### src/rtl/fp32_pkg.sv
// Shared fp32 field layout, special encodings, FSM encoding and operand
// classification for the sequential floating-point arithmetic units.
package fp32_pkg;

    localparam int SIGN_W  = 1;
    localparam int EXP_W   = 8;
    localparam int MANT_W  = 23;
    localparam int FP_W    = SIGN_W + EXP_W + MANT_W;
    localparam int BIAS    = 127;
    localparam int EXP_MAX = 255;

    localparam logic [FP_W-1:0] QNAN    = 32'h7FC0_0000;
    localparam logic [FP_W-1:0] POS_INF = 32'h7F80_0000;
    localparam logic [FP_W-1:0] ZERO    = 32'h0000_0000;

    // FSM encoding kept as plain constants so older tools can share it.
    typedef logic [2:0] state_t;
    localparam state_t ST_IDLE   = 3'd0;
    localparam state_t ST_UNPACK = 3'd1;
    localparam state_t ST_DIVIDE = 3'd2;
    localparam state_t ST_NORM   = 3'd3;
    localparam state_t ST_ROUND  = 3'd4;
    localparam state_t ST_DONE   = 3'd5;

    typedef enum logic [1:0] {
        CLS_ZERO,
        CLS_INF,
        CLS_NAN,
        CLS_NORM
    } fp_class_t;

    // Denormals classify as zero: the datapath flushes them.
    function automatic fp_class_t classify(input logic [EXP_W+MANT_W-1:0] x_mag);
        logic [EXP_W-1:0]  e;
        logic [MANT_W-1:0] m;
        e = x_mag[EXP_W+MANT_W-1:MANT_W];
        m = x_mag[MANT_W-1:0];
        if (e == '0)
            return CLS_ZERO;
        else if (e == '1)
            return (m == '0) ? CLS_INF : CLS_NAN;
        else
            return CLS_NORM;
    endfunction

endpackage

### src/rtl/fp_mant_div_iter.sv
// Restoring shift-subtract mantissa divider: one quotient bit per step.
// After QB steps from a load, q = floor(ma * 2^(QB-1) / mb).
module fp_mant_div_iter
    import fp32_pkg::*;
#(
    parameter int QB = 26
) (
    input  logic          clk,
    input  logic          rst,
    input  logic          load,
    input  logic          step,
    input  logic [23:0]   ma,
    input  logic [23:0]   mb,
    output logic [QB-1:0] q,
    output logic [23:0]   rem,
    output logic          nonzero_rem
);

    // Partial remainder is kept pre-shifted; it always stays below 2*mb.
    logic [24:0]   r_rem;
    logic [23:0]   r_mb;
    logic [QB-1:0] r_q;
    logic [24:0]   w_sub;
    logic          w_ge;

    assign w_ge  = (r_rem >= {1'b0, r_mb});
    assign w_sub = r_rem - {1'b0, r_mb};

    // Load operands, then subtract-if-fits and shift once per step.
    always_ff @(posedge clk or negedge rst) begin
        if (!rst) begin
            r_rem <= '0;
            r_mb  <= '0;
            r_q   <= '0;
        end else if (load) begin
            r_rem <= {1'b0, ma};
            r_mb  <= mb;
            r_q   <= '0;
        end else if (step) begin
            r_rem <= w_ge ? (w_sub << 1) : (r_rem << 1);
            r_q   <= {r_q[QB-2:0], w_ge};
        end
    end

    assign q           = r_q;
    assign rem         = r_rem[24:1];
    assign nonzero_rem = |r_rem;

endmodule

### src/rtl/fp_divider_sequential.sv
// Iterative fp32 divider: start/done handshake, special-case decode,
// restoring mantissa division, normalization and round-to-nearest-even.
module fp_divider_sequential
    import fp32_pkg::*;
#(
    parameter logic [31:0] QNAN_VALUE = QNAN,
    parameter int          QUOT_BITS  = 26
) (
    input  logic        clk,
    input  logic        rst,
    input  logic        start,
    input  logic [31:0] a,
    input  logic [31:0] b,
    output logic        busy,
    output logic        done,
    output logic [31:0] result,
    output logic        overflow,
    output logic        underflow,
    output logic        div_by_zero,
    output logic        invalid
);

    state_t              r_state;
    logic [31:0]         r_a;
    logic [31:0]         r_b;
    logic                r_sign;
    logic signed [9:0]   r_exp;
    logic [22:0]         r_frac;
    logic                r_guard;
    logic                r_sticky;
    logic [4:0]          r_cnt;
    logic [31:0]         r_result;
    logic                r_overflow;
    logic                r_underflow;
    logic                r_div_by_zero;
    logic                r_invalid;

    fp_class_t           w_cls_a;
    fp_class_t           w_cls_b;
    logic                w_sign;
    logic signed [9:0]   w_exp_unb;
    logic                w_special;
    logic [31:0]         w_spec_result;
    logic                w_spec_dbz;
    logic                w_spec_inv;
    logic                w_load;
    logic                w_step;
    logic [QUOT_BITS-1:0] w_q;
    logic [23:0]         w_rem;
    logic                w_nonzero_rem;
    logic                w_rem_any;
    logic                w_round_up;
    logic [23:0]         w_frac_inc;
    logic signed [9:0]   w_exp_rnd;
    logic                w_ovf;
    logic                w_unf;

    assign w_cls_a   = classify(r_a[30:0]);
    assign w_cls_b   = classify(r_b[30:0]);
    assign w_sign    = r_a[31] ^ r_b[31];
    assign w_exp_unb = $signed({2'b00, r_a[30:23]}) - $signed({2'b00, r_b[30:23]})
                     + 10'(BIAS);

    // Resolve NaN/inf/zero operand combinations without running the divider.
    always_comb begin
        w_special     = 1'b0;
        w_spec_result = ZERO;
        w_spec_dbz    = 1'b0;
        w_spec_inv    = 1'b0;
        if (w_cls_a == CLS_NAN || w_cls_b == CLS_NAN ||
            (w_cls_a == CLS_ZERO && w_cls_b == CLS_ZERO) ||
            (w_cls_a == CLS_INF  && w_cls_b == CLS_INF)) begin
            w_special     = 1'b1;
            w_spec_result = QNAN_VALUE;
            w_spec_inv    = 1'b1;
        end else if (w_cls_b == CLS_ZERO) begin
            w_special     = 1'b1;
            w_spec_result = {w_sign, POS_INF[30:0]};
            w_spec_dbz    = 1'b1;
        end else if (w_cls_a == CLS_INF) begin
            w_special     = 1'b1;
            w_spec_result = {w_sign, POS_INF[30:0]};
        end else if (w_cls_a == CLS_ZERO || w_cls_b == CLS_INF) begin
            w_special     = 1'b1;
            w_spec_result = {w_sign, ZERO[30:0]};
        end
    end

    assign w_load = (r_state == ST_UNPACK) && !w_special;
    assign w_step = (r_state == ST_DIVIDE);

    fp_mant_div_iter #(.QB(QUOT_BITS)) u_mant_div (
        .clk         (clk),
        .rst         (rst),
        .load        (w_load),
        .step        (w_step),
        .ma          ({1'b1, r_a[22:0]}),
        .mb          ({1'b1, r_b[22:0]}),
        .q           (w_q),
        .rem         (w_rem),
        .nonzero_rem (w_nonzero_rem)
    );

    // Either remainder view flags inexactness; both are zero together.
    assign w_rem_any = w_nonzero_rem | (|w_rem);

    // Round on the fraction only: a carry out means 1.11..1 + ulp = 10.0,
    // whose fraction bits are already zero, so only the exponent moves.
    assign w_round_up = r_guard & (r_sticky | r_frac[0]);
    assign w_frac_inc = {1'b0, r_frac} + {23'd0, w_round_up};
    assign w_exp_rnd  = r_exp + $signed({9'd0, w_frac_inc[23]});
    assign w_ovf      = (w_exp_rnd >= 10'(EXP_MAX));
    assign w_unf      = (w_exp_rnd <= 10'sd0);

    // Main FSM: capture, decode, iterate, normalize, round, report.
    always_ff @(posedge clk or negedge rst) begin
        if (!rst) begin
            r_state       <= ST_IDLE;
            r_a           <= '0;
            r_b           <= '0;
            r_sign        <= 1'b0;
            r_exp         <= '0;
            r_frac        <= '0;
            r_guard       <= 1'b0;
            r_sticky      <= 1'b0;
            r_cnt         <= '0;
            r_result      <= ZERO;
            r_overflow    <= 1'b0;
            r_underflow   <= 1'b0;
            r_div_by_zero <= 1'b0;
            r_invalid     <= 1'b0;
        end else begin
            case (r_state)
                ST_IDLE: begin
                    if (start) begin
                        r_a     <= a;
                        r_b     <= b;
                        r_state <= ST_UNPACK;
                    end
                end
                ST_UNPACK: begin
                    if (w_special) begin
                        r_result      <= w_spec_result;
                        r_overflow    <= 1'b0;
                        r_underflow   <= 1'b0;
                        r_div_by_zero <= w_spec_dbz;
                        r_invalid     <= w_spec_inv;
                        r_state       <= ST_DONE;
                    end else begin
                        r_sign  <= w_sign;
                        r_exp   <= w_exp_unb;
                        r_cnt   <= '0;
                        r_state <= ST_DIVIDE;
                    end
                end
                ST_DIVIDE: begin
                    if (r_cnt == 5'(QUOT_BITS - 1)) begin
                        r_state <= ST_NORM;
                    end else begin
                        r_cnt <= r_cnt + 5'd1;
                    end
                end
                ST_NORM: begin
                    if (w_q[QUOT_BITS-1]) begin
                        r_frac   <= w_q[QUOT_BITS-2:2];
                        r_guard  <= w_q[1];
                        r_sticky <= w_q[0] | w_rem_any;
                    end else begin
                        r_frac   <= w_q[QUOT_BITS-3:1];
                        r_guard  <= w_q[0];
                        r_sticky <= w_rem_any;
                        r_exp    <= r_exp - 10'sd1;
                    end
                    r_state <= ST_ROUND;
                end
                ST_ROUND: begin
                    r_div_by_zero <= 1'b0;
                    r_invalid     <= 1'b0;
                    r_overflow    <= w_ovf;
                    r_underflow   <= !w_ovf && w_unf;
                    if (w_ovf)
                        r_result <= {r_sign, POS_INF[30:0]};
                    else if (w_unf)
                        r_result <= {r_sign, ZERO[30:0]};
                    else
                        r_result <= {r_sign, w_exp_rnd[7:0], w_frac_inc[22:0]};
                    r_state <= ST_DONE;
                end
                ST_DONE: begin
                    r_state <= ST_IDLE;
                end
                default: begin
                    r_state <= ST_IDLE;
                end
            endcase
        end
    end

    assign busy        = (r_state != ST_IDLE);
    assign done        = (r_state == ST_DONE);
    assign result      = r_result;
    assign overflow    = r_overflow;
    assign underflow   = r_underflow;
    assign div_by_zero = r_div_by_zero;
    assign invalid     = r_invalid;

endmodule

### config.mk
export PLATFORM = asap7
export DESIGN_NAME = fp_divider_sequential
export DESIGN_NICKNAME = d
export VERILOG_FILES = /design/src/rtl/fp32_pkg.sv /design/src/rtl/fp_mant_div_iter.sv /design/src/rtl/fp_divider_sequential.sv
export SDC_FILE = /design/constraint.sdc
export NUM_CORES = 1
export LEC_CHECK = 0
export BUFFER_PORTS_ARGS = -buffer_cell BUFx2_ASAP7_75t_R
export CAP_MARGIN = 30
export CORE_ASPECT_RATIO = 1.2
export CORE_MARGIN = 1.5
export CORE_UTILIZATION = 50
export CORNER = BC
export DETAILED_ROUTE_END_ITERATION = 8
export PLACE_DENSITY_LB_ADDON = 0.08
export SLEW_MARGIN = 20
export SYNTH_ARGS = -nofsm -noshare
export SYNTH_HDL_FRONTEND = slang
export SYNTH_SLANG_ARGS = --single-unit
### constraint.sdc
# times in ps, capacitances in fF
create_clock -name clk -period 640 [get_ports clk]
set_clock_uncertainty 10 [all_clocks]
set_input_delay 32 -clock clk [delete_from_list [all_inputs] [get_ports clk]]
set_output_delay 32 -clock clk [all_outputs]
set_load 2 [all_outputs]
==> flow_summary.ini, run 1 <==
[floorplan]
rows = 78
core-area_sq_um = 373
initial_utilization = 0.507
dieArea_sq_um = 505
die_w_microns = 20.8
io_pins = 105
die_h_microns = 24.3

[timing]
tns_ps = 0
final-hold-violation-count = 0
max_slew_margin = 0.333
slew_violations = 0
setup_viol = 0
layout_worst_path_cycle_share = 0.622
layout_setup_ws_ps = 242
max_freq_mhz = 2510
period_needed_ps = 398
rsz0062_at_grt = no
tightest_slew_ps = 213

[cells_and_area]
stdcell_count = 2040
drive_gt1_frac = 0.366
n_antenna_cell = 0
final_common_cell = BUFx2
fin_area_sq_um = 233
syn_to_final_growth_pct = 23.0
nets = 1939
n_fill_cell = 1983
final_util = 0.624
mostFrequentLayoutCells = 374 x BUFx2, 219 x DFFASRHQNx1, 219 x TIEHIx1

[drt]
vias = 14043
first_iter_violations = 283
wl_m2_microns = 1470
route.m4.wl_microns = 273
antenna_left = 0
dr_wl_m3_microns = 2370
route.detailed.drc = 0
first_pass_iters = 4
via_per_inst = 6.88
wl_microns = 4230
wire_per_inst_microns = 2.07

[synth]
yosysWarnings = 1
netlist_instances = 1328
synth.distinct_cells = 44
netlist_area_sq_um = 189
yosys_register_bits = 219
ys_seq_area_frac = 0.439
avgSynthCellArea_sq_um = 0.142

[worst_setup_path]
worstSetupPathType = register to register
worstPathRequired_ps = 696
r2r_start = r_b[27]
crit_cells = 9
crit_path_end_kind = register
worst_path_max_delay_cell = AO21x1
arrival_ps = 454
cp_num_buf_inv = 0
crit_path_cell_trace = AND4x1 -> AND5x1 -> NOR2x1 -> AND3x1 -> AND2x2 -> AO21x1 -> NAND2x1 -> AO33x2 -> OAI21x1
rrSetupSlack_ps = 242
cp_max_fo = 27
critPathTopFamily = simple AND/OR/NAND/NOR gates
cp_slowest_stage_delay_ps = 65
crit_path_start_kind = register
worst_r2r_path_depth = 9
r2r_end = r_exp[6]

[global_routing]
grt_usage = 0.0999
grt_remaining_overflow = 0
grt_pass1_vias = 13295
grt_pass1_wl_microns = 6690
grt_max_degree = 102

[clock_network]
ctsRootBufferMaster = BUFx4
ctsResizeCount = 0
cts_tree = done
clock_sinks = 219
numCtsBuffers = 26
path_clk_slew_ps = 12
worstSkewPairLatency_ps = 76
ctsHtreeMaxLevel = 1
cts_buffer_depth = 3

[place]
placed_cell_area_sq_um = 206
dp_slack_ps = 249
globalplace.congestion = 0.545
port_buffers = 104
place_inst = 1733
dp_hpwl_microns = 2890

[pwr]
ir_drop_uv = 4950
leakage_uw = 0.118
power_density_mw_per_mm2 = 16600

[run]
cap_violations = 0

[outcome]
status = complete, no violations

[worst_hold_path]
hp-class = input port to async pin
flip-flops by register name, summed over array words and instances, names as in the netlist, 3 cells and up:
register          flops
u_mant_div.q         26
r_cnt                 5
r_b                  32
u_mant_div.r_rem     25
r_frac               23
r_a                  32
r_exp                10
r_state               3
result               32
u_mant_div.r_mb      24
Yosys cell counts (all sizes together):
master | count | share of area
DFFASRHQN | 219 | 0.44
AO21 | 169 | 0.078
INV | 155 | 0.036
BUF | 83 | 0.032
NAND2 | 76 | 0.035
NOR2 | 76 | 0.035
XNOR2 | 72 | 0.061
OA21 | 47 | 0.025
OR3 | 47 | 0.022
AND3 | 45 | 0.021
AND2 | 44 | 0.021
OA211 | 40 | 0.025
AOI21 | 32 | 0.020
AO32 | 30 | 0.018
OAI22 | 26 | 0.020
AND4 | 25 | 0.014
OAI21 | 25 | 0.015
MAJ | 23 | 0.016
OR2 | 20 | 0.0092
AND5 | 10 | 0.0062
OR4 | 9 | 0.0049
AOI22 | 8 | 0.0062
XOR2 | 8 | 0.0068
AO221 | 7 | 0.0054
OR5 | 7 | 0.0043
FA | 4 | 0.0043
AOI211 | 3 | 0.0028
OA31 | 3 | 0.0035
AO211 | 2 | 0.0025
AO22 | 2 | 0.0014
AO31 | 2 | 0.0025
AO33 | 2 | 0.0015
NAND3 | 2 | 0.0017
NOR3 | 2 | 0.0017
OA222 | 1 | 0.00092
OA22 | 1 | 0.00077
TIEHI | 1 | 0.00023
metal layers:
layer / vias to the layer above / global-route usage / share of wire
M1: 5419 / - / -
M2: 7907 / 0.208 / 0.35
M3: 625 / 0.235 / 0.56
M4: 92 / 0.0167 / 0.065
M5: 0 / 0.0210 / 0.028
M6: 0 / 0 / 0
M7: - / 0 / 0
cell type report:
class	instances	area [sq um]	share of cell area
clock buffers	43	6.56	0.0282
clock inverters	1	0.321	0.00138
inverters	155	6.79	0.0292
multi-input cells	870	93.3	0.401
flip-flops and latches	219	83.0	0.357
well taps	156	4.55	0.0196
tie cells	219	9.58	0.0412
repair buffers	377	28.4	0.122
cells by family after synthesis:
kind of cell	share of synthesized area
other	0.000231
AOI/OAI and AO/OA	0.229
buffers and inverters	0.0681
xor gates and xnor gates	0.0679
DFF	0.439
and+or+nand+nor	0.175
adders and majority gates	0.0203
power by group:
part / internal [uW] / switching (uW) / leakage, uW / total [uW]
Sequential: 839 / 320 / 0.0249 / 1160
Clock: 259 / 184 / 0.00566 / 443
Combinational: 1230 / 1030 / 0.0876 / 2260
Total: 2330 / 1530 / 0.118 / 3860
worst min-delay path, stage by stage:
cell	delay, ps
BUFx2	10
BUFx2	11
BUFx2	11
BUFx4	40
how the worst max path moves through the flow:
stage	from	to	slack [ps]
after detailed placement	r_b[27]	r_exp[6]	249
final	r_b[27]	r_exp[6]	242
after CTS	r_b[27]	u_mant_div.r_rem[20]	246
after global placement	r_b[27]	r_exp[6]	252
after global routing	r_b[27]	r_exp[6]	233
after floorplan	r_frac[2]	result[23]	290
stage by stage:
step | hold WS (ps) | total power [uW]
3_5_place_dp | 28.6 | 3280
2_1_floorplan | 5.10 | 3050
3_3_place_gp | 28.5 | 3260
4_1_cts | 1.18 | 3840
5_1_grt | 2.02 | 3990
6_report | 4.17 | 3860
repair_timing:
action	CTS	global route
hold buffers	262	0
endpoints found under the setup margin	0	0
setup buffers	0	0
hold endpoints to repair	159	0
(Power assumes the default switching activity.)
==> inputs of run 2 (changes only) <==
--- a/config.mk
+++ b/config.mk
@@ -5,6 +5,7 @@
 export SDC_FILE = /design/constraint.sdc
 export NUM_CORES = 1
 export LEC_CHECK = 0
+export ABC_AREA = 1
 export BUFFER_PORTS_ARGS = -buffer_cell BUFx2_ASAP7_75t_R
 export CAP_MARGIN = 30
 export CORE_ASPECT_RATIO = 1.2
==> constraint.sdc (replaced) <==
# times in ps, capacitances in fF
create_clock -name clk -period 350 [get_ports clk]
set_clock_uncertainty 10 [all_clocks]
set_input_delay 17.5 -clock clk [delete_from_list [all_inputs] [get_ports clk]]
set_output_delay 17.5 -clock clk [all_outputs]
set_load 2 [all_outputs]
==> flow_summary.ini, run 2 <==
[outcome]
status = complete, no violations

[synth]
synth-simple-area-share = 0.209
netlist_area_sq_um = 197
synth_ff_type = DFFASRHQNx1
yosysMostFrequentCell = INVx1
synthAdderAreaFrac = 0.00746
synth_top_cells_by_count = 221 x INVx1, 219 x DFFASRHQNx1, 159 x AO21x1
synth_compound_gate_area_share = 0.229
yosysWarnings = 1
netlist_instances = 1461
synth_top_area_cell = DFFASRHQNx1
synth_comb_area_leader = compound AO/OA/AOI/OAI gates
synth.distinct_cells = 41
ys_seq_area_frac = 0.420
synth_xor_area_frac = 0.0594
synthArstFlopShare = 1.00
synth_area_leaders = DFFASRHQNx1 42%, AO21x1 7.0%, NAND2x1 6.2%
yosys_register_bits = 219
synth_top_area_frac = 0.420
avgSynthCellArea_sq_um = 0.135

[clock_network]
ctsHtreeMaxLevel = 1
clock_sinks = 219
numCtsBuffers = 14
cts_buffer_depth = 3
worstSkewPairLatency_ps = 63
ctsRootBufferMaster = BUFx8
cts_tree = done
path_clk_slew_ps = 14

[drt]
wire_per_inst_microns = 1.82
via_per_inst = 6.45
highest_layer = M5
first_iter_violations = 212
vias = 14116
route.m4.wl_microns = 249
antenna_left = 0
wl_m2_microns = 1440
route.detailed.drc = 0
dr_wl_m3_microns = 2220
first_pass_iters = 3
wl_microns = 3990

[pwr]
leakage_uw = 0.127
ir_drop_uv = 7750
design_power_total_uw = 6120
power_density_mw_per_mm2 = 25300

[cells_and_area]
syn_to_final_growth_pct = 22.6
fin_area_sq_um = 242
drive_gt1_frac = 0.322
final_util = 0.620
n_antenna_cell = 0
final_common_cell = BUFx2
nets = 2091
stdcell_count = 2187
mostFrequentLayoutCells = 354 x BUFx2, 220 x INVx1, 219 x DFFASRHQNx1, 219 x TIEHIx1, 159 x AO21x1

[place]
globalplace.congestion = 0.585
port_buffers = 104
place_inst = 1909
dp_hpwl_microns = 2950
placed_cell_area_sq_um = 217

[timing]
slew_violations = 0
layout_worst_path_cycle_share = 0.963
rsz0062_at_grt = yes
period_needed_ps = 337
setup_viol = 0
tightest_slew_ps = 122
final-hold-violation-count = 0
max_slew_margin = 0.620
max_freq_mhz = 2970
holdWs_ps = 2.34

[floorplan]
dieArea_sq_um = 524
initial_utilization = 0.505
die_w_microns = 21.1
io_pins = 105
die_h_microns = 24.8
core-area_sq_um = 391
rows = 80

[run]
cap_violations = 0

[global_routing]
grt_pass1_wl_microns = 6470
grt_remaining_overflow = 0
grt_max_degree = 67
grt_usage = 0.0918
grt_pass1_vias = 13375

[worst_setup_path]
crit_path_end_kind = register
arrival_ps = 375
worstPathRequired_ps = 388
cp_max_fo = 3
worstSetupPathType = register to register
crit_path_start_kind = register

[worst_hold_path]
hp-class = input port to register
==> run 2: cell types whose count changed after synthesis, moves of 22 or more <==
cell / previous run / this run
INVx1: 154 / 221
NAND2x1: 76 / 140
OAI21x1: 25 / 84
XNOR2x2: 71 / 23
NOR2x1: 75 / 122
OR3x1: 46 / 2
XOR2x2: 8 / 49
AO32x1: 30 / 1
AND2x2: 43 / 71
AO22x1: 2 / 28
BUFx2: 80 / 56
OAI22x1: 26 / 4
==> run 2: path summary, 6_finish.rpt <==
check	endpoint	slack (ps)	from	cells past startpoint
worst max-delay path	r_exp[8]	13	r_a[23]	17
worst min-delay path	r_b[28]	2	b[28]	6
worst max register to register	r_exp[8]	13	r_a[23]	17
worst min register to register	overflow	28	overflow	1
max in group asynchronous	r_b[12]	247	rst	7
min in group asynchronous	r_sticky	3	rst	5
==> run 2: through the flow <==
stage                     setup WS, ps  TNS (ps)
after floorplan                   21.6         0
after global placement            15.7         0
after detailed placement          11.2         0
after CTS                         9.30         0
after global routing             -2.67     -2.67
final                             13.0         0
==> run 2: cell type report <==
class / instances / area, sq um
clock inverter: 4 / 0.656
tie: 219 / 9.58
clock buffer: 19 / 4.93
tap: 160 / 4.67
fill: 2162 / 149
multi-input combinational: 953 / 99.7
inverter: 223 / 9.80
timing repair buffer: 390 / 29.9
sequential: 219 / 83.0
==> run 2: cell families after synthesis <==
| family | count (synthesis) |
|---|---|
| simple gates | 451 |
| xor+xnor | 73 |
| buf+inv | 288 |
| compound gates | 420 |
| flops | 219 |
| fa+ha+maj | 9 |
| other cells | 1 |
==> run 2: where the power goes <==
group	internal [uW]	leakage, uW	total, uW	switching (uW)
Clock	401	0.00525	753	353
Sequential	1290	0.0242	1650	365
Combinational	1800	0.0972	3720	1920
==> run 2: critical path, stage by stage (launching register included) <==
cell and delay (ps):
DFFASRHQNx1 46, INVx2 10, NOR2x1 10, INVx1 10, MAJx2 21, FAx1 15
INVx1 14, FAx1 22, INVx1 19, FAx1 32, INVx1 13, NOR2x1 17
NAND2x1 17, NOR2x1 17, NOR2x1 9, AND3x1 19, NOR2x1 10, AOI22x1 10
==> run 2: what timing repair did <==
action | 4_1_cts | 5_1_grt
hold buffers | 249 | 0
endpoints found under the hold margin | 130 | 0
setup buffers | 0 | 4
gates resized for setup | 0 | 1
setup endpoints to repair | 0 | 3
==> run 2: routing by layer <==
layer | vias up | global-route usage
M1 | 5635 | -
M2 | 7857 | 0.196
M3 | 543 | 0.216
M4 | 81 | 0.0146
M5 | 0 | 0.0152
M6 | 0 | 0
M7 | - | 0
==> inputs of run 3 (changes only) <==
--- a/config.mk
+++ b/config.mk
@@ -13,7 +13,7 @@
 export CORE_UTILIZATION = 50
 export CORNER = BC
 export DETAILED_ROUTE_END_ITERATION = 8
-export PLACE_DENSITY_LB_ADDON = 0.08
+export PLACE_DENSITY = 0.83
 export SLEW_MARGIN = 20
 export SYNTH_ARGS = -nofsm -noshare
 export SYNTH_HDL_FRONTEND = slang
==> flow_summary.ini, run 3 (synthesis results as in run 2) <==
[cells_and_area]
final_common_cell = BUFx2
fin_area_sq_um = 239
stdcell_count = 2152
mostFrequentLayoutCells = 329 x BUFx2, 219 x INVx1, 219 x DFFASRHQNx1, 219 x TIEHIx1, 159 x AO21x1
n_antenna_cell = 0
n_fill_cell = 1839
syn_to_final_growth_pct = 21.0
drive_gt1_frac = 0.310
nets = 2058

[floorplan]
die_w_microns = 21.1
core-area_sq_um = 391
io_pins = 105
dieArea_sq_um = 524
die_h_microns = 24.8
initial_utilization = 0.505
rows = 80

[worst_setup_path]
crit_path_start_kind = register
arrival_ps = 376
worstPathRequired_ps = 385
crit_path_end_kind = register
cp_max_fo = 3
rrSetupSlack_ps = 9
worstSetupPathType = register to register

[timing]
rsz0062_at_grt = yes
tightest_slew_ps = 112
max_slew_margin = 0.648
slew_violations = 0
layout_worst_path_cycle_share = 0.974
final-hold-violation-count = 0
period_needed_ps = 341
setup_viol = 0
max_freq_mhz = 2930

[outcome]
status = complete, no violations

[clock_network]
worstSkewPairLatency_ps = 62
ctsRootBufferMaster = BUFx8
clock_sinks = 219
path_clk_slew_ps = 16
ctsHtreeMaxLevel = 1
cts_buffer_depth = 3
numCtsBuffers = 13
cts_tree = done

[drt]
first_iter_violations = 284
antenna_left = 0
wl_microns = 3960
wire_per_inst_microns = 1.84
vias = 14346
first_pass_iters = 4
via_per_inst = 6.67
route.detailed.drc = 0

[pwr]
internal_power_uw = 3380
power_frac_clock = 0.114
netSwitchingPower_uw = 2610
leakage_uw = 0.124
seqPwrFrac = 0.276
design_power_total_uw = 6000
switching_share = 0.436
ir_drop_uv = 7840
power.share.combinational = 0.610
power_density_mw_per_mm2 = 25100

[global_routing]
grt_remaining_overflow = 0
grt_max_degree = 77
grt_usage = 0.0908
grt_pass1_vias = 13523
grt_pass1_wl_microns = 6490

[place]
placed_cell_area_sq_um = 217
globalplace.congestion = 0.565
place_inst = 1901
port_buffers = 104
dp_hpwl_microns = 2830

[run]
cap_violations = 0

[worst_hold_path]
hp-class = input port to register
[run 3: final cells by class]
type	count	area, sq um	share of cell area
Multi-Input combinational cell	953	99.7	0.417
Tap cell	160	4.67	0.0195
Timing Repair Buffer	358	27.4	0.115
Clock buffer	17	4.49	0.0188
Tie cell	219	9.58	0.0401
Sequential cell	219	83.0	0.347
Inverter	223	9.81	0.0411
Clock inverter	3	0.277	0.00116
[run 3: per-stage QoR]
stage,setup WS [ps],util,hold WS (ps),TNS (ps)
after global placement,17.4,0.554,16.9,0
after CTS,3.81,0.609,0.863,0
final,9.22,0.611,2.06,0
after detailed placement,10.0,0.555,17.2,0
after global routing,-2.22,0.611,1.44,-2.22
after floorplan,21.6,-,-9.40,0
[run 3: layer usage]
metal / share of wire / wire length [microns] / GRT usage
M2: 0.32 / 1280 / 0.191
M3: 0.55 / 2160 / 0.209
M4: 0.087 / 343 / 0.0144
M5: 0.044 / 176 / 0.0251
M6: 0 / 0 / 0
M7: 0 / 0 / 0
[run 3: what timing repair did]
item / 4_1_cts / 5_1_grt
hold endpoints to repair: 173 / 3
gates resized for setup: 0 / 2
hold buffers: 225 / 1
setup buffers: 0 / 4
endpoints found under the setup margin: 0 / 3
[run 3: worst max-delay path: stages, from the launching register on]
cell and delay (ps):
DFFASRHQNx1 48, INVx2 10, NOR2x1 13, INVx2 8, MAJx2 21, FAx1 15, INVx1 14, FAx1 22
INVx1 18, FAx1 19, INVx1 13, XOR2x2 28, INVx1 7, NAND2x1 11, NOR2x1 17, NOR2x1 9
AND3x1 19, NOR2x1 10, AOI22x1 10
[run 3: power groups by stage]
stage | Sequential [uW] | Combinational (uW) | Clock [uW]
2_1_floorplan | 1590 | 3190 | 0
3_3_place_gp | 1660 | 3420 | 0
3_5_place_dp | 1670 | 3460 | 0
4_1_cts | 1650 | 3620 | 688
5_1_grt | 1670 | 3820 | 715
6_report | 1650 | 3660 | 685
[run 3: path summary, 6_finish.rpt]
check / start / end / cells past startpoint
setup reg to reg: r_a[23] / r_exp[8] / 18
hold / removal: a[8] / r_a[8] / 6
setup / recovery: r_a[23] / r_exp[8] / 18
max in group asynchronous: rst / r_b[14] / 8
hold reg to reg: result[27] / result[27] / 1
min in group asynchronous: rst / div_by_zero / 6
